`src/rtl/jump_pkg.sv`:
```
// Shared definitions for the branch/jump resolution unit: opcode encodings
// and the constant target table used by branches, jumps and calls.
package jump_pkg;

    // Control-flow opcodes. Encodings 6 and 7 are unused and behave as NOP.
    typedef enum logic [2:0] {
        OP_NOP  = 3'd0,
        OP_BEQ  = 3'd1,
        OP_BNE  = 3'd2,
        OP_JMP  = 3'd3,
        OP_CALL = 3'd4,
        OP_RET  = 3'd5
    } op_t;

    // Number of target-table entries and their stored width.
    localparam int LUT_N = 16;
    localparam int LUT_W = 12;

    // Target table. Branch entries are two's-complement offsets and
    // jump/call entries are absolute addresses. Which is which depends only
    // on the opcode that indexes the entry.
    localparam logic [LUT_W-1:0] LUT [LUT_N] = '{
        12'h000,    // 0
        12'h004,    // 1  short forward offset
        12'h005,    // 2  forward offset
        12'hFFC,    // 3  -4 backward offset
        12'h040,    // 4  subroutine address
        12'h100,    // 5  subroutine address
        12'h200,    // 6
        12'h7F0,    // 7
        12'hFF0,    // 8  high absolute address / -16 offset
        12'h010,    // 9
        12'h800,    // 10
        12'h0FF,    // 11
        12'hABC,    // 12
        12'hF00,    // 13
        12'h123,    // 14
        12'hFFF     // 15 -1 offset
    };

    // True when the opcode is a conditional branch.
    function automatic logic is_branch(input logic [2:0] op);
        return (op == OP_BEQ) || (op == OP_BNE);
    endfunction

endpackage

```
`src/rtl/jump_ctrl_ret_stack.sv`:
```
// Circular return-address stack. A push onto a full stack overwrites the
// oldest entry while the occupancy count saturates at DEPTH. Popping an
// empty stack must be prevented by the caller. DEPTH is a power of two and
// at least 2 so that the pointer wraps naturally.
import jump_pkg::*;

module ret_stack #(
    parameter int PC_W  = 12,
    parameter int DEPTH = 4
) (
    input  logic                       clk,
    input  logic                       reset,
    input  logic                       push,
    input  logic                       pop,
    input  logic [PC_W-1:0]            din,
    output logic [PC_W-1:0]            top,
    output logic [$clog2(DEPTH):0]     depth,
    output logic                       full,
    output logic                       empty
);

    localparam int PTR_W = $clog2(DEPTH);
    localparam int CNT_W = PTR_W + 1;

    // Entry storage; contents are don't-care after reset, so no reset here.
    logic [PC_W-1:0]  mem [DEPTH];

    // sp_q points at the next free slot; the top of stack sits just below it.
    logic [PTR_W-1:0] sp_q, sp_d;
    logic [CNT_W-1:0] cnt_q, cnt_d;
    logic [PTR_W-1:0] top_idx;

    assign top_idx = sp_q - PTR_W'(1);
    assign top     = mem[top_idx];
    assign depth   = cnt_q;
    assign full    = (cnt_q == CNT_W'(DEPTH));
    assign empty   = (cnt_q == '0);

    // Pointer and occupancy next state; a simultaneous push and pop
    // replaces the top entry and leaves both unchanged.
    always_comb begin
        sp_d  = sp_q;
        cnt_d = cnt_q;
        if (push && !pop) begin
            sp_d = sp_q + PTR_W'(1);
            if (!full) begin
                cnt_d = cnt_q + CNT_W'(1);
            end
        end else if (pop && !push) begin
            sp_d  = sp_q - PTR_W'(1);
            cnt_d = cnt_q - CNT_W'(1);
        end
    end

    // Pointer and occupancy registers with synchronous active-low reset.
    always_ff @(posedge clk) begin
        if (!reset) begin
            sp_q  <= '0;
            cnt_q <= '0;
        end else begin
            sp_q  <= sp_d;
            cnt_q <= cnt_d;
        end
    end

    // Entry write: a push lands in the free slot, or over the top entry when
    // it coincides with a pop. Writes are suppressed during reset.
    always_ff @(posedge clk) begin
        if (reset && push) begin
            if (pop) begin
                mem[top_idx] <= din;
            end else begin
                mem[sp_q] <= din;
            end
        end
    end

endmodule

```
`src/rtl/jump_ctrl.sv`:
```
// Branch/jump resolution unit. Decodes the control-flow op into the PC's
// relative/absolute jump interface in the same cycle, manages the return
// stack for calls and returns, and raises a registered flush after every
// taken redirect.
import jump_pkg::*;

module jump_ctrl #(
    parameter int PC_W  = 12,
    parameter int DEPTH = 4
) (
    input  logic                       clk,
    input  logic                       reset,
    input  logic                       valid,
    input  logic [2:0]                 op,
    input  logic [3:0]                 lut_idx,
    input  logic                       zero,
    input  logic [PC_W-1:0]            prog_ctr,
    output logic                       reljump_en,
    output logic                       absjump_en,
    output logic [PC_W-1:0]            target,
    output logic                       flush,
    output logic                       ovf_err,
    output logic                       unf_err,
    output logic [$clog2(DEPTH):0]     depth
);

    // Table entry for this instruction, sign-extended or truncated to PC_W.
    logic [LUT_W-1:0] lut_raw;
    logic [PC_W-1:0]  lut_val;

    assign lut_raw = LUT[lut_idx];
    assign lut_val = PC_W'($signed(lut_raw));

    // Return-stack interface.
    logic             stk_push, stk_pop;
    logic [PC_W-1:0]  stk_din, stk_top;
    logic             stk_full, stk_empty;

    // Sticky error flags and registered flush.
    logic flush_q, flush_d;
    logic ovf_q, ovf_d;
    logic unf_q, unf_d;

    logic active;
    logic taken;

    assign active  = reset && valid;
    assign stk_din = prog_ctr + PC_W'(1);

    ret_stack #(
        .PC_W  (PC_W),
        .DEPTH (DEPTH)
    ) u_ret_stack (
        .clk   (clk),
        .reset (reset),
        .push  (stk_push),
        .pop   (stk_pop),
        .din   (stk_din),
        .top   (stk_top),
        .depth (depth),
        .full  (stk_full),
        .empty (stk_empty)
    );

    // Op decode: jump enables, target, stack control and error-flag updates.
    always_comb begin
        reljump_en = 1'b0;
        absjump_en = 1'b0;
        target     = '0;
        stk_push   = 1'b0;
        stk_pop    = 1'b0;
        taken      = 1'b0;
        ovf_d      = ovf_q;
        unf_d      = unf_q;

        if (active) begin
            if (is_branch(op)) begin
                taken = (op == OP_BEQ) ? zero : !zero;
            end

            case (op)
                OP_BEQ, OP_BNE: begin
                    if (taken) begin
                        // Forward offsets go straight to the PC's relative
                        // adder; backward ones are resolved here instead.
                        if (!lut_val[PC_W-1]) begin
                            reljump_en = 1'b1;
                            target     = lut_val;
                        end else begin
                            absjump_en = 1'b1;
                            target     = prog_ctr + lut_val;
                        end
                    end
                end
                OP_JMP: begin
                    absjump_en = 1'b1;
                    target     = lut_val;
                end
                OP_CALL: begin
                    absjump_en = 1'b1;
                    target     = lut_val;
                    stk_push   = 1'b1;
                    if (stk_full) begin
                        ovf_d = 1'b1;
                    end
                end
                OP_RET: begin
                    // An empty stack yields no redirect and leaves the
                    // pointer alone.
                    if (!stk_empty) begin
                        absjump_en = 1'b1;
                        target     = stk_top;
                        stk_pop    = 1'b1;
                    end else begin
                        unf_d = 1'b1;
                    end
                end
                default: begin
                end
            endcase
        end

        flush_d = reljump_en || absjump_en;
    end

    // Flush and sticky error registers.
    always_ff @(posedge clk) begin
        if (!reset) begin
            flush_q <= 1'b0;
            ovf_q   <= 1'b0;
            unf_q   <= 1'b0;
        end else begin
            flush_q <= flush_d;
            ovf_q   <= ovf_d;
            unf_q   <= unf_d;
        end
    end

    assign flush   = flush_q;
    assign ovf_err = ovf_q;
    assign unf_err = unf_q;

endmodule

```
`config.mk`:
```
export PLATFORM = ihp-sg13g2
export DESIGN_NAME = jump_ctrl
export DESIGN_NICKNAME = d
export VERILOG_FILES = /design/src/rtl/jump_pkg.sv /design/src/rtl/jump_ctrl_ret_stack.sv /design/src/rtl/jump_ctrl.sv
export SDC_FILE = /design/constraint.sdc
export NUM_CORES = 1
export LEC_CHECK = 0
export BUFFER_PORTS_ARGS = -buffer_cell sg13g2_buf_4
export CORE_MARGIN = 20
export CORE_UTILIZATION = 50
export DETAILED_ROUTE_END_ITERATION = 8
export PLACE_DENSITY = 0.7
export SYNTH_ARGS = -nofsm -noshare
export SYNTH_HDL_FRONTEND = slang
export SYNTH_SLANG_ARGS = --single-unit
export TNS_END_PERCENT = 100
```
`constraint.sdc`:
```
create_clock -name clk -period 2.8 [get_ports clk]
set_clock_uncertainty 0.1 [all_clocks]
set_input_delay 0.7 -clock clk [delete_from_list [all_inputs] [get_ports clk]]
set_output_delay 0.7 -clock clk [all_outputs]
set_load 0.01 [all_outputs]
```
==> flow_results.xml, run 1 <==
<?xml version="1.0" encoding="UTF-8"?>
<metrics>
  <group name="status">
    <metric name="run_status" unit="">finished with violations</metric>
    <metric name="failing_checks" unit="">setup timing</metric>
  </group>
  <group name="layout">
    <metric name="areaGrowthSynthToFinish" unit="%">25.66</metric>
    <metric name="layout.area.seq" unit="um2">2743</metric>
    <metric name="finalNetCount" unit="">617</metric>
    <metric name="layout-drive-gt1-share" unit="">0.1622</metric>
    <metric name="final-instance-count-excl-fill" unit="">592</metric>
    <metric name="most-common-layout-cells" unit="">sg13g2_buf_1 (75), sg13g2_dfrbpq_1 (56), sg13g2_tiehi (56)</metric>
    <metric name="fillers" unit="">654</metric>
    <metric name="diodes" unit="">0</metric>
    <metric name="final_common_cell" unit="">sg13g2_buf_1</metric>
    <metric name="footprint_of_the_multi_input_gates" unit="um2">3856</metric>
  </group>
  <group name="critical_path">
    <metric name="timing.critical_path.slowest_cell_delay" unit="ns">0.21</metric>
    <metric name="kind_of_cell_adding_the_most_delay_to_the_critical_path" unit="">compound AO/OA/AOI/OAI gates</metric>
    <metric name="critical_path.max_fanout" unit="">7</metric>
    <metric name="timing.critical_path.to_type" unit="">output pin</metric>
    <metric name="critical_path_arrival" unit="ns">2.13</metric>
    <metric name="timing.critical_path.cells" unit="">buf_16, buf_16, and2_1, a221oi_1, o21ai_1, nand4_1, and3_2, a21oi_2, o21ai_1, and4_1, xnor2_1, o21ai_1, buf_4</metric>
    <metric name="critical_path_buf_inv_count" unit="">3</metric>
    <metric name="cp-start-kind" unit="">primary input</metric>
    <metric name="crit_slowest_cell" unit="">sg13g2_a221oi_1</metric>
    <metric name="cell_type_with_the_highest_occurrence_count_on_the_critical_path" unit="">sg13g2_o21ai_1</metric>
    <metric name="worst_ep_required_time" unit="ns">2.00</metric>
    <metric name="criticalPathCategory" unit="">primary input to output pin</metric>
  </group>
  <group name="cts">
    <metric name="cts.clk_slew.worst_paths" unit="ns">0.05</metric>
    <metric name="clk_latency" unit="ns">0.24</metric>
    <metric name="max_clock_buf_depth" unit="">2</metric>
    <metric name="clock_tree_from_tritoncts" unit="">built</metric>
    <metric name="postCtsHoldBufs" unit="">0</metric>
    <metric name="cts_buffers" unit="">9</metric>
    <metric name="cts_num_sinks" unit="">56</metric>
    <metric name="cts-root-buf" unit="">sg13g2_buf_4</metric>
    <metric name="total_number_of_h_tree_levels" unit="">3</metric>
  </group>
  <group name="timing">
    <metric name="worst-slew-pin-transition" unit="ns">0.3541</metric>
    <metric name="maximum_clock_frequency" unit="MHz">341.5</metric>
    <metric name="pins_over_their_fanout_limit" unit="">0</metric>
    <metric name="max-slew-margin-rel" unit="">0.8588</metric>
    <metric name="final.setup.worst_slack" unit="ns">-0.1281</metric>
    <metric name="final_hold_violations" unit="">0</metric>
    <metric name="maxSlewViolCount" unit="">0</metric>
    <metric name="unrepaired_setup_endpoints_after_global_routing" unit="">true</metric>
    <metric name="layout_min_cycle_time" unit="ns">2.928</metric>
    <metric name="finalCritPeriodShare" unit="">1.046</metric>
    <metric name="setup_tns_final" unit="ns">-0.5286</metric>
    <metric name="final_count_of_negative_setup_slack_endpoints" unit="">6</metric>
  </group>
  <group name="power">
    <metric name="irDropWorstVdd" unit="uV">2384</metric>
    <metric name="totalPowerFinal" unit="mW">1.735</metric>
    <metric name="power.static_leakage" unit="nW">343.8</metric>
    <metric name="power.density" unit="nW/um2">196.3</metric>
  </group>
  <group name="drt">
    <metric name="remaining_drc_errors" unit="">0</metric>
    <metric name="detail-route-antenna-nets" unit="">0</metric>
    <metric name="via_count" unit="">3499</metric>
    <metric name="routedWlPerCell" unit="um">24.01</metric>
    <metric name="via_per_inst" unit="">5.910</metric>
    <metric name="detailedRoute.firstPassIterationCount" unit="">4</metric>
    <metric name="drt_wl_total" unit="um">14210</metric>
    <metric name="dr.first_iter.drc_count" unit="">282</metric>
  </group>
  <group name="logic_synthesis">
    <metric name="cells_after_synthesis" unit="">427</metric>
    <metric name="ys_warn_count" unit="">1</metric>
    <metric name="ys_seq_elements" unit="">56</metric>
    <metric name="synth_area_per_cell" unit="um2">16.48</metric>
    <metric name="netlist-cell-type-count" unit="">36</metric>
    <metric name="synth.yosys.seq_area_share" unit="">0.3899</metric>
    <metric name="netlist_area" unit="um2">7036</metric>
  </group>
  <group name="placed_design">
    <metric name="post-place-cells" unit="">579</metric>
    <metric name="detail_placement_hpwl" unit="um">11400</metric>
    <metric name="buffer_ports.inserted" unit="">42</metric>
    <metric name="place_congestion" unit="">0.5162</metric>
  </group>
  <group name="global_routing">
    <metric name="largest_net_degree_at_the_start_of_global_routing" unit="">9</metric>
    <metric name="globalRouteOverflowTotal" unit="">0</metric>
    <metric name="antenna_found_initial" unit="">0</metric>
    <metric name="grt_util_all_layers" unit="">0.07647</metric>
    <metric name="wire_length_of_the_first_global_routing_pass" unit="um">22560</metric>
    <metric name="grt_pass1_vias" unit="">3549</metric>
  </group>
  <group name="job">
    <metric name="max_cap_viol_count" unit="">0</metric>
  </group>
  <group name="hold_path">
    <metric name="path_category_of_the_worst_min_delay_check" unit="">flop to flop</metric>
  </group>
  <group name="floorplan">
    <metric name="die_width" unit="um">158.6</metric>
    <metric name="io-pin-count" unit="">43</metric>
    <metric name="num_tap_cells" unit="">0</metric>
    <metric name="design.die.area" unit="um2">25160</metric>
    <metric name="start_util" unit="">0.5255</metric>
    <metric name="die_height" unit="um">158.6</metric>
    <metric name="core.rowCount" unit="">30</metric>
    <metric name="core_area" unit="um2">13390</metric>
  </group>
</metrics>
==> kinds of logic after synthesis <==
kind of cell / count (synthesis) / share of synthesized area
multiplexers: 50 / 0.1630
AO/OA/AOI/OAI: 86 / 0.1250
AND/OR/NAND/NOR: 144 / 0.1759
buffers and inverters: 54 / 0.07092
flip-flops: 56 / 0.3899
XOR/XNOR: 36 / 0.07427
other: 1 / 0.001032
==> stage by stage <==
stage	instance area, um2	hold slack (ns)	util	setup slack, ns
finish	8842	0.1956	0.6603	-0.1281
global route	8842	0.2115	0.6603	-0.2876
CTS	8758	0.1949	0.6541	-0.1022
detailed placement	8386	0.1815	0.6263	-0.1557
global placement	8386	0.1722	0.6263	-0.09740
floorplan	7435	0.1622	-	0.009262
==> worst reg2reg max path: cells and delay by family (launching register included) <==
kind,cells,stage delay (ns)
buf+inv,2,0.49
flops,1,0.24
mux,1,0.21
simple gates,1,0.32
==> where the power goes <==
part           switching (mW)  total [mW]  internal (mW)
sequential             0.0172        1.16           1.14
combinational           0.142       0.288          0.146
clock                   0.167       0.287          0.119
total                   0.327        1.74           1.41
==> repair_timing <==
item | 4_1_cts | 5_1_grt
endpoints found under the hold margin | 0 | 0
setup endpoints to repair | 6 | 10
resized for setup | 20 | 16
setup buffers | 5 | 1
pin swaps | 27 | 15
==> final cells by class <==
| cell class | instances | area share |
|---|---|---|
| Multi-Input combinational cell | 316 | 0.4361 |
| Inverter | 17 | 0.01088 |
| Tie cell | 56 | 0.04597 |
| Sequential cell | 56 | 0.3103 |
| Clock buffer | 9 | 0.01478 |
| Timing Repair Buffer | 138 | 0.1820 |
==> synthesized netlist by cell type <==
cell / instances / area (um2)
sg13g2_dfrbpq_1: 56 / 2743
sg13g2_mux2_1: 38 / 689.5
sg13g2_nand2_1: 38 / 275.8
sg13g2_o21ai_1: 34 / 308.4
sg13g2_xnor2_1: 34 / 493.5
sg13g2_nor2_1: 30 / 217.7
sg13g2_a21oi_1: 23 / 208.7
sg13g2_buf_1: 22 / 159.7
sg13g2_inv_1: 16 / 87.09
sg13g2_a22oi_1: 14 / 151.9
sg13g2_and2_1: 12 / 108.9
sg13g2_mux4_1: 12 / 457.2
sg13g2_nand2b_1: 12 / 108.9
sg13g2_or2_1: 12 / 108.9
sg13g2_a221oi_1: 9 / 130.6
sg13g2_nand3_1: 8 / 72.58
sg13g2_nor2b_1: 8 / 72.58
sg13g2_nor3_1: 8 / 72.58
sg13g2_buf_8: 6 / 141.5
sg13g2_buf_2: 5 / 45.36
sg13g2_nand4_1: 5 / 54.43
sg13g2_a21o_1: 4 / 50.80
sg13g2_buf_4: 4 / 58.06
sg13g2_a21oi_2: 2 / 29.03
sg13g2_and4_1: 2 / 29.03
sg13g2_nand3b_1: 2 / 25.40
sg13g2_xor2_1: 2 / 29.03
sg13g2_and2_2: 1 / 10.89
sg13g2_and3_1: 1 / 12.70
sg13g2_and3_2: 1 / 12.70
sg13g2_inv_2: 1 / 7.258
sg13g2_nand2b_2: 1 / 14.52
sg13g2_nor2_2: 1 / 10.89
sg13g2_nor3_2: 1 / 16.33
sg13g2_or3_1: 1 / 12.70
sg13g2_tiehi: 1 / 7.258
==> per-layer routing <==
| metal | vias up | wire length (um) | share of wire | global-route usage |
|---|---|---|---|---|
| Metal1 | 1812 | - | - | - |
| Metal4 | 0 | 575 | 0.040 | 0.0008932 |
| Metal3 | 108 | 6068 | 0.43 | 0.1180 |
| Metal5 | - | 0 | 0 | 0 |
| Metal2 | 1579 | 7570 | 0.53 | 0.1963 |
==> sequential cells by signal (all words and copies together) (netlist names) <==
register,cells
u_ret_stack.mem,48
u_ret_stack.depth,3
u_ret_stack.sp_q,2
flush,1
ovf_err,1
unf_err,1
==> final timing paths <==
check                                                 startpoint                         endpoint  slack [ns]  cells past startpoint
worst max-delay path                                  lut_idx[0]                       target[11]       -0.13                     13
worst min-delay path             u_ret_stack.mem[1][0]$_DFFE_PP_  u_ret_stack.mem[1][0]$_DFFE_PP_        0.20                      2
worst min register to register   u_ret_stack.mem[1][0]$_DFFE_PP_  u_ret_stack.mem[1][0]$_DFFE_PP_        0.20                      2
worst max register to register  u_ret_stack.sp_q[1]$_SDFFE_PN0P_  u_ret_stack.mem[0][7]$_DFFE_PP_        1.33                      4
Note: power is estimated with default switching activity, not from simulation.
==> run 2: changes to the inputs <==
--- a/config.mk
+++ b/config.mk
@@ -5,11 +5,12 @@
 export SDC_FILE = /design/constraint.sdc
 export NUM_CORES = 1
 export LEC_CHECK = 0
+export ABC_AREA = 1
 export BUFFER_PORTS_ARGS = -buffer_cell sg13g2_buf_4
 export CORE_MARGIN = 20
 export CORE_UTILIZATION = 50
 export DETAILED_ROUTE_END_ITERATION = 8
-export PLACE_DENSITY = 0.7
+export PLACE_DENSITY = 0.71
 export SYNTH_ARGS = -nofsm -noshare
 export SYNTH_HDL_FRONTEND = slang
 export SYNTH_SLANG_ARGS = --single-unit
==> flow_results.xml, run 2 <==
<?xml version="1.0" encoding="UTF-8"?>
<metrics>
  <group name="status">
    <metric name="run_status" unit="">finished with violations</metric>
    <metric name="failing_checks" unit="">setup timing</metric>
  </group>
  <group name="drt">
    <metric name="dr.first_iter.drc_count" unit="">184</metric>
    <metric name="remaining_drc_errors" unit="">0</metric>
    <metric name="via_count" unit="">3717</metric>
    <metric name="detailedRoute.firstPassIterationCount" unit="">4</metric>
    <metric name="metal4_length" unit="um">903</metric>
    <metric name="detail-route-antenna-nets" unit="">0</metric>
    <metric name="routedWlPerCell" unit="um">21.95</metric>
    <metric name="via_per_inst" unit="">5.692</metric>
    <metric name="drt_wl_total" unit="um">14330</metric>
    <metric name="metal3WireLength" unit="um">5673</metric>
    <metric name="drt-metal2-wl" unit="um">7755</metric>
  </group>
  <group name="timing">
    <metric name="final.setup.worst_slack" unit="ns">-0.3511</metric>
    <metric name="final_count_of_negative_setup_slack_endpoints" unit="">7</metric>
    <metric name="unrepaired_setup_endpoints_after_global_routing" unit="">true</metric>
    <metric name="max-slew-margin-rel" unit="">0.8227</metric>
    <metric name="finalCritPeriodShare" unit="">1.125</metric>
    <metric name="final.hold.worst_slack" unit="ns">0.1997</metric>
    <metric name="pins_over_their_fanout_limit" unit="">0</metric>
    <metric name="setup_tns_final" unit="ns">-1.587</metric>
    <metric name="layout_min_cycle_time" unit="ns">3.151</metric>
    <metric name="final_hold_violations" unit="">0</metric>
    <metric name="maximum_clock_frequency" unit="MHz">317.4</metric>
    <metric name="maxSlewViolCount" unit="">0</metric>
    <metric name="worst-slew-pin-transition" unit="ns">0.4446</metric>
  </group>
  <group name="global_routing">
    <metric name="grt_util_all_layers" unit="">0.08638</metric>
    <metric name="wire_length_of_the_first_global_routing_pass" unit="um">23340</metric>
    <metric name="antenna_found_initial" unit="">0</metric>
    <metric name="globalRouteOverflowTotal" unit="">0</metric>
    <metric name="grt_pass1_vias" unit="">3685</metric>
    <metric name="largest_net_degree_at_the_start_of_global_routing" unit="">9</metric>
  </group>
  <group name="placed_design">
    <metric name="place_congestion" unit="">0.5295</metric>
    <metric name="detail_placement_hpwl" unit="um">10910</metric>
    <metric name="post-place-cells" unit="">614</metric>
    <metric name="buffer_ports.inserted" unit="">42</metric>
  </group>
  <group name="floorplan">
    <metric name="die_height" unit="um">152.4</metric>
    <metric name="num_tap_cells" unit="">0</metric>
    <metric name="start_util" unit="">0.5155</metric>
    <metric name="io-pin-count" unit="">43</metric>
    <metric name="die_width" unit="um">152.4</metric>
    <metric name="design.die.area" unit="um2">23230</metric>
    <metric name="core.rowCount" unit="">29</metric>
    <metric name="core_area" unit="um2">12260</metric>
  </group>
  <group name="logic_synthesis">
    <metric name="synth_most_common_cell" unit="">sg13g2_nor2_1</metric>
    <metric name="synth_area_per_cell" unit="um2">13.98</metric>
    <metric name="cells_after_synthesis" unit="">452</metric>
    <metric name="synth_area_leader_cell" unit="">sg13g2_dfrbpq_1</metric>
    <metric name="netlist_area" unit="um2">6320</metric>
    <metric name="post_synth_main_area_contributors" unit="">sg13g2_dfrbpq_1 (43%), sg13g2_nor2_1 (7.8%), sg13g2_a21oi_1 (7.6%)</metric>
    <metric name="post-synth-top-area-fraction" unit="">0.4342</metric>
    <metric name="synth.yosys.seq_area_share" unit="">0.4342</metric>
    <metric name="netlist_top_cells_count" unit="">sg13g2_nor2_1 (68), sg13g2_nand2_1 (62), sg13g2_dfrbpq_1 (56)</metric>
    <metric name="netlist-cell-type-count" unit="">26</metric>
    <metric name="ys_warn_count" unit="">1</metric>
    <metric name="ys_seq_elements" unit="">56</metric>
    <metric name="postSynth.topFlopCell" unit="">sg13g2_dfrbpq_1</metric>
  </group>
  <group name="critical_path">
    <metric name="reg2reg_slack" unit="ns">0.87</metric>
    <metric name="cp-start-kind" unit="">primary input</metric>
    <metric name="worst_ep_required_time" unit="ns">2.00</metric>
    <metric name="critical_path_arrival" unit="ns">2.35</metric>
    <metric name="timing.critical_path.to_type" unit="">output pin</metric>
    <metric name="crit-reg2reg-capture" unit="">u_ret_stack.mem[0][9]$_DFFE_PP_</metric>
    <metric name="reg2regPathDepth" unit="">7</metric>
    <metric name="criticalPathCategory" unit="">primary input to output pin</metric>
    <metric name="worstReg2RegStart" unit="">u_ret_stack.sp_q[1]$_SDFFE_PN0P_</metric>
    <metric name="critical_path.max_fanout" unit="">6</metric>
  </group>
  <group name="layout">
    <metric name="final-instance-count-excl-fill" unit="">653</metric>
    <metric name="finalNetCount" unit="">678</metric>
    <metric name="max_flop_register" unit="">u_ret_stack.mem</metric>
    <metric name="final_common_cell" unit="">sg13g2_buf_1</metric>
    <metric name="utilization" unit="">0.6932</metric>
    <metric name="most-common-layout-cells" unit="">sg13g2_buf_1 (99), sg13g2_nor2_1 (64), sg13g2_dfrbpq_1 (56), sg13g2_tiehi (56), sg13g2_inv_1 (50)</metric>
    <metric name="largest_register_ff_count" unit="">48</metric>
    <metric name="layout-drive-gt1-share" unit="">0.1669</metric>
    <metric name="fillers" unit="">612</metric>
    <metric name="diodes" unit="">0</metric>
    <metric name="areaGrowthSynthToFinish" unit="%">34.48</metric>
  </group>
  <group name="cts">
    <metric name="cts.clk_slew.worst_paths" unit="ns">0.05</metric>
    <metric name="clk_latency" unit="ns">0.23</metric>
    <metric name="total_number_of_h_tree_levels" unit="">3</metric>
    <metric name="cts_buffers" unit="">9</metric>
    <metric name="postCtsHoldBufs" unit="">0</metric>
    <metric name="max_clock_buf_depth" unit="">2</metric>
    <metric name="cts-root-buf" unit="">sg13g2_buf_4</metric>
    <metric name="clock_tree_from_tritoncts" unit="">built</metric>
    <metric name="cts_num_sinks" unit="">56</metric>
  </group>
  <group name="power">
    <metric name="power.density" unit="nW/um2">205.3</metric>
    <metric name="comb_power_share" unit="">0.156</metric>
    <metric name="p_seq_frac" unit="">0.680</metric>
    <metric name="totalPowerFinal" unit="mW">1.745</metric>
    <metric name="share_clk_of_total_power" unit="">0.164</metric>
    <metric name="switch_share" unit="">0.1913</metric>
    <metric name="netSwitchingPower" unit="uW">333.8</metric>
    <metric name="irDropWorstVdd" unit="uV">3091</metric>
    <metric name="power.static_leakage" unit="nW">285.2</metric>
    <metric name="internal_power" unit="mW">1.411</metric>
  </group>
  <group name="hold_path">
    <metric name="path_category_of_the_worst_min_delay_check" unit="">flop to flop</metric>
    <metric name="hold_end" unit="">u_ret_stack.mem[1][0]$_DFFE_PP_</metric>
    <metric name="min-delay-start" unit="">u_ret_stack.mem[1][0]$_DFFE_PP_</metric>
    <metric name="holdPathStages" unit="">2</metric>
  </group>
  <group name="job">
    <metric name="max_cap_viol_count" unit="">0</metric>
  </group>
</metrics>
## run 2: worst max-delay path, cell delays in order
cell and delay (ns):
sg13g2_buf_16 0.06, sg13g2_inv_2 0.05, sg13g2_nand2_2 0.07, sg13g2_nor2_2 0.07
sg13g2_nor2_2 0.05, sg13g2_nor2b_2 0.07, sg13g2_nand2_2 0.07, sg13g2_nand3_1 0.07
sg13g2_nand3_1 0.13, sg13g2_nand3_1 0.09, sg13g2_nand3_1 0.11, sg13g2_nand3_1 0.08
sg13g2_nand3_1 0.13, sg13g2_nand2_2 0.06, sg13g2_nand3_1 0.11, sg13g2_nand2_2 0.06
sg13g2_nand2_2 0.04, sg13g2_nand2_1 0.03, sg13g2_nand3_1 0.12, sg13g2_a21oi_2 0.10
sg13g2_buf_4 0.10
## run 2: worst max path at each step
stage	from	end	slack (ns)	depth (start not counted)
2_1_floorplan	lut_idx[3]	target[11]	-0.02	20
3_3_place_gp	lut_idx[1]	target[11]	-0.20	20
3_5_place_dp	lut_idx[0]	target[11]	-0.28	21
4_1_cts	lut_idx[2]	target[11]	-0.21	19
5_1_grt	lut_idx[3]	target[11]	-0.53	21
6_report	lut_idx[3]	target[11]	-0.35	21
## run 2: power by group through the flow
stage,Sequential [mW],Clock (mW),Combinational (mW)
detailed placement,1.20,0,0.228
global route,1.19,0.318,0.305
global placement,1.20,0,0.220
CTS,1.19,0.292,0.261
finish,1.19,0.286,0.273
floorplan,1.19,0,0.138
## run 2: metal layers
metal	global-route usage	part of all wire
Metal5	0	0
Metal4	0.002559	0.063
Metal3	0.1188	0.40
Metal2	0.2394	0.54
## run 2: area by class of cell
cell class	count	area (um2)	share of cell area
multi-input combinational	326	3275	0.3854
sequential	56	2743	0.3228
timing repair buffer	153	1649	0.1941
tie	56	406.4	0.04782
inverter	53	293.9	0.03459
clock buffer	9	130.6	0.01537
## run 2: logic make-up (layout without fill, tap and decap cells)
logic type / after synthesis / after routing / synth area share
AND/OR/NAND/NOR: 186 / 186 / 0.2378
buffers and inverters: 69 / 215 / 0.06978
flip-flops: 56 / 56 / 0.4342
AO/OA/AOI/OAI: 101 / 101 / 0.1560
multiplexers: 20 / 20 / 0.05743
other: 1 / 56 / 0.001149
XOR/XNOR: 19 / 19 / 0.04365
## run 2: metrics by stage
step / worst slack, ns / instance area [um2]
after floorplan: -0.02260 / 6724
after global placement: -0.2049 / 7795
after detailed placement: -0.2812 / 7795
after CTS: -0.2069 / 8435
after global routing: -0.5301 / 8499
final: -0.3511 / 8499
## run 2: what timing repair did
item / 4_1_cts / 5_1_grt
pin swaps: 9 / 20
setup buffers: 44 / 11
gates resized for setup: 30 / 28
endpoints found under the setup margin: 5 / 12
==> run 3: changes to the inputs <==
--- a/config.mk
+++ b/config.mk
@@ -9,6 +9,7 @@
 export BUFFER_PORTS_ARGS = -buffer_cell sg13g2_buf_4
 export CORE_MARGIN = 20
 export CORE_UTILIZATION = 50
+export CTS_CLUSTER_SIZE = 7
 export DETAILED_ROUTE_END_ITERATION = 8
 export PLACE_DENSITY = 0.71
 export SYNTH_ARGS = -nofsm -noshare
==> constraint.sdc (replaced) <==
create_clock -name clk -period 2.8 [get_ports clk]
set_clock_uncertainty 0.1 [all_clocks]
set_input_delay 0.42 -clock clk [delete_from_list [all_inputs] [get_ports clk]]
set_output_delay 0.42 -clock clk [all_outputs]
set_load 0.01 [all_outputs]
==> flow_results.xml, run 3 (same netlist as run 2, synthesis figures left out) <==
<?xml version="1.0" encoding="UTF-8"?>
<metrics>
  <group name="cts">
    <metric name="cts-root-buf" unit="">sg13g2_buf_4</metric>
    <metric name="max_clock_buf_depth" unit="">2</metric>
    <metric name="cts_buffers" unit="">9</metric>
    <metric name="clk_latency" unit="ns">0.23</metric>
    <metric name="cts_num_sinks" unit="">56</metric>
    <metric name="clock_tree_from_tritoncts" unit="">built</metric>
    <metric name="postCtsHoldBufs" unit="">0</metric>
    <metric name="total_number_of_h_tree_levels" unit="">3</metric>
    <metric name="cts.clk_slew.worst_paths" unit="ns">0.05</metric>
  </group>
  <group name="placed_design">
    <metric name="place_congestion" unit="">0.5354</metric>
    <metric name="detail_placement_hpwl" unit="um">10180</metric>
    <metric name="post_place_setup_slack" unit="ns">0.1167</metric>
    <metric name="postPlaceCellArea" unit="um2">7303</metric>
    <metric name="post-place-cells" unit="">550</metric>
    <metric name="buffer_ports.inserted" unit="">42</metric>
  </group>
  <group name="layout">
    <metric name="max_flop_register" unit="">u_ret_stack.mem</metric>
    <metric name="diodes" unit="">0</metric>
    <metric name="most-common-layout-cells" unit="">sg13g2_nor2_1 (67), sg13g2_dfrbpq_1 (56), sg13g2_tiehi (56)</metric>
    <metric name="areaGrowthSynthToFinish" unit="%">19.93</metric>
    <metric name="largest_register_ff_count" unit="">48</metric>
    <metric name="final_cell_area" unit="um2">7579</metric>
    <metric name="finalNetCount" unit="">592</metric>
    <metric name="final-instance-count-excl-fill" unit="">567</metric>
    <metric name="utilization" unit="">0.6182</metric>
    <metric name="layout-drive-gt1-share" unit="">0.1305</metric>
    <metric name="final_common_cell" unit="">sg13g2_nor2_1</metric>
    <metric name="fillers" unit="">663</metric>
  </group>
  <group name="power">
    <metric name="power.density" unit="nW/um2">221.6</metric>
    <metric name="irDropWorstVdd" unit="uV">3180</metric>
    <metric name="totalPowerFinal" unit="mW">1.680</metric>
    <metric name="power.static_leakage" unit="nW">329.6</metric>
  </group>
  <group name="drt">
    <metric name="drt_wl_total" unit="um">12530</metric>
    <metric name="metal4_length" unit="um">383</metric>
    <metric name="remaining_drc_errors" unit="">0</metric>
    <metric name="drt-metal2-wl" unit="um">6863</metric>
    <metric name="via_per_inst" unit="">5.758</metric>
    <metric name="routedWlPerCell" unit="um">22.10</metric>
    <metric name="metal3WireLength" unit="um">5260</metric>
    <metric name="via_count" unit="">3265</metric>
    <metric name="dr.first_iter.drc_count" unit="">271</metric>
    <metric name="detail-route-antenna-nets" unit="">0</metric>
    <metric name="highest-signal-layer" unit="">Metal5</metric>
    <metric name="detailedRoute.firstPassIterationCount" unit="">4</metric>
  </group>
  <group name="global_routing">
    <metric name="largest_net_degree_at_the_start_of_global_routing" unit="">9</metric>
    <metric name="antenna_found_initial" unit="">0</metric>
    <metric name="grt_pass1_vias" unit="">3267</metric>
    <metric name="grt_util_all_layers" unit="">0.07530</metric>
    <metric name="globalRouteOverflowTotal" unit="">0</metric>
    <metric name="wire_length_of_the_first_global_routing_pass" unit="um">20300</metric>
  </group>
  <group name="floorplan">
    <metric name="start_util" unit="">0.5155</metric>
    <metric name="core.rowCount" unit="">29</metric>
    <metric name="design.die.area" unit="um2">23230</metric>
    <metric name="io-pin-count" unit="">43</metric>
    <metric name="die_width" unit="um">152.4</metric>
    <metric name="num_tap_cells" unit="">0</metric>
    <metric name="die_height" unit="um">152.4</metric>
    <metric name="core_area" unit="um2">12260</metric>
  </group>
  <group name="critical_path">
    <metric name="cp-start-kind" unit="">primary input</metric>
    <metric name="criticalPathCategory" unit="">primary input to output pin</metric>
    <metric name="critical_path_arrival" unit="ns">2.11</metric>
    <metric name="cell_type_with_the_highest_occurrence_count_on_the_critical_path" unit="">sg13g2_nand3_1</metric>
    <metric name="critical_path.max_fanout" unit="">5</metric>
    <metric name="timing.critical_path.to_type" unit="">output pin</metric>
    <metric name="worst_ep_required_time" unit="ns">2.28</metric>
    <metric name="timing.critical_path.slowest_cell_delay" unit="ns">0.16</metric>
    <metric name="timing.critical_path.cells" unit="">buf_4, nand2_2, nor2_2, xnor2_1, nand2_2, nand3_1, nand3_1, nand3_1, nand3_1, nand3_1, nand3_1, nand2_2, nand3_1, nand2_2, nand2_2, nand2_2, nand3_1, a21oi_1, buf_4</metric>
    <metric name="crit_slowest_cell" unit="">sg13g2_xnor2_1</metric>
  </group>
  <group name="timing">
    <metric name="pins_over_their_fanout_limit" unit="">0</metric>
    <metric name="final_count_of_negative_setup_slack_endpoints" unit="">0</metric>
    <metric name="layout_min_cycle_time" unit="ns">2.627</metric>
    <metric name="maxSlewViolCount" unit="">0</metric>
    <metric name="maximum_clock_frequency" unit="MHz">380.6</metric>
    <metric name="final_hold_violations" unit="">0</metric>
    <metric name="final.setup.worst_slack" unit="ns">0.1726</metric>
    <metric name="max-slew-margin-rel" unit="">0.8553</metric>
    <metric name="final.hold.worst_slack" unit="ns">0.1994</metric>
    <metric name="finalCritPeriodShare" unit="">0.9384</metric>
    <metric name="setup_tns_final" unit="ns">0</metric>
    <metric name="worst-slew-pin-transition" unit="ns">0.3627</metric>
  </group>
  <group name="job">
    <metric name="max_cap_viol_count" unit="">0</metric>
  </group>
  <group name="status">
    <metric name="run_status" unit="">finished, final reports clean</metric>
  </group>
  <group name="hold_path">
    <metric name="path_category_of_the_worst_min_delay_check" unit="">flop to flop</metric>
  </group>
</metrics>
run 3: timing repair:
| action | in CTS | in global routing |
|---|---|---|
| setup endpoints to repair | 0 | 2 |
| gates resized for setup | 0 | 15 |
| setup buffers | 0 | 8 |
run 3: per-layer routing:
| metal | GRT usage | up-vias |
|---|---|---|
| Metal5 | 0 | - |
| Metal4 | 0.0009843 | 3 |
| Metal3 | 0.1135 | 77 |
| Metal2 | 0.1969 | 1461 |
| Metal1 | - | 1724 |
run 3: layout make-up:
type                    instances  area [um2]  area share
multi-input cells             326        3164      0.4175
flip-flops and latches         56        2743      0.3620
repair buffers                 67       840.1      0.1108
tie cells                      56       406.4     0.05363
inverters                      53       293.9     0.03878
clock buffers                   9       130.6     0.01724
run 3: final timing paths:
kind	start	to	slack (ns)	cells past startpoint
setup / recovery	lut_idx[1]	target[11]	0.17	19
setup reg to reg	u_ret_stack.sp_q[1]$_SDFFE_PN0P_	u_ret_stack.mem[0][11]$_DFFE_PP_	0.91	6
hold / removal	u_ret_stack.mem[1][0]$_DFFE_PP_	u_ret_stack.mem[1][0]$_DFFE_PP_	0.20	2
hold reg to reg	u_ret_stack.mem[1][0]$_DFFE_PP_	u_ret_stack.mem[1][0]$_DFFE_PP_	0.20	2
run 3: critical path: cells and delay by family:
| family | cells | cell delay [ns] |
|---|---|---|
| xor gates and xnor gates | 1 | 0.16 |
| and+or+nand+nor | 15 | 1.23 |
| AOI/OAI and AO/OA | 1 | 0.10 |
| buffers and inverters | 2 | 0.19 |
run 3: power by group:
part | internal (mW) | switching [mW] | total [mW]
combinational | 0.0918 | 0.119 | 0.211
clock | 0.119 | 0.164 | 0.283
sequential | 1.16 | 0.0227 | 1.19
total | 1.37 | 0.306 | 1.68
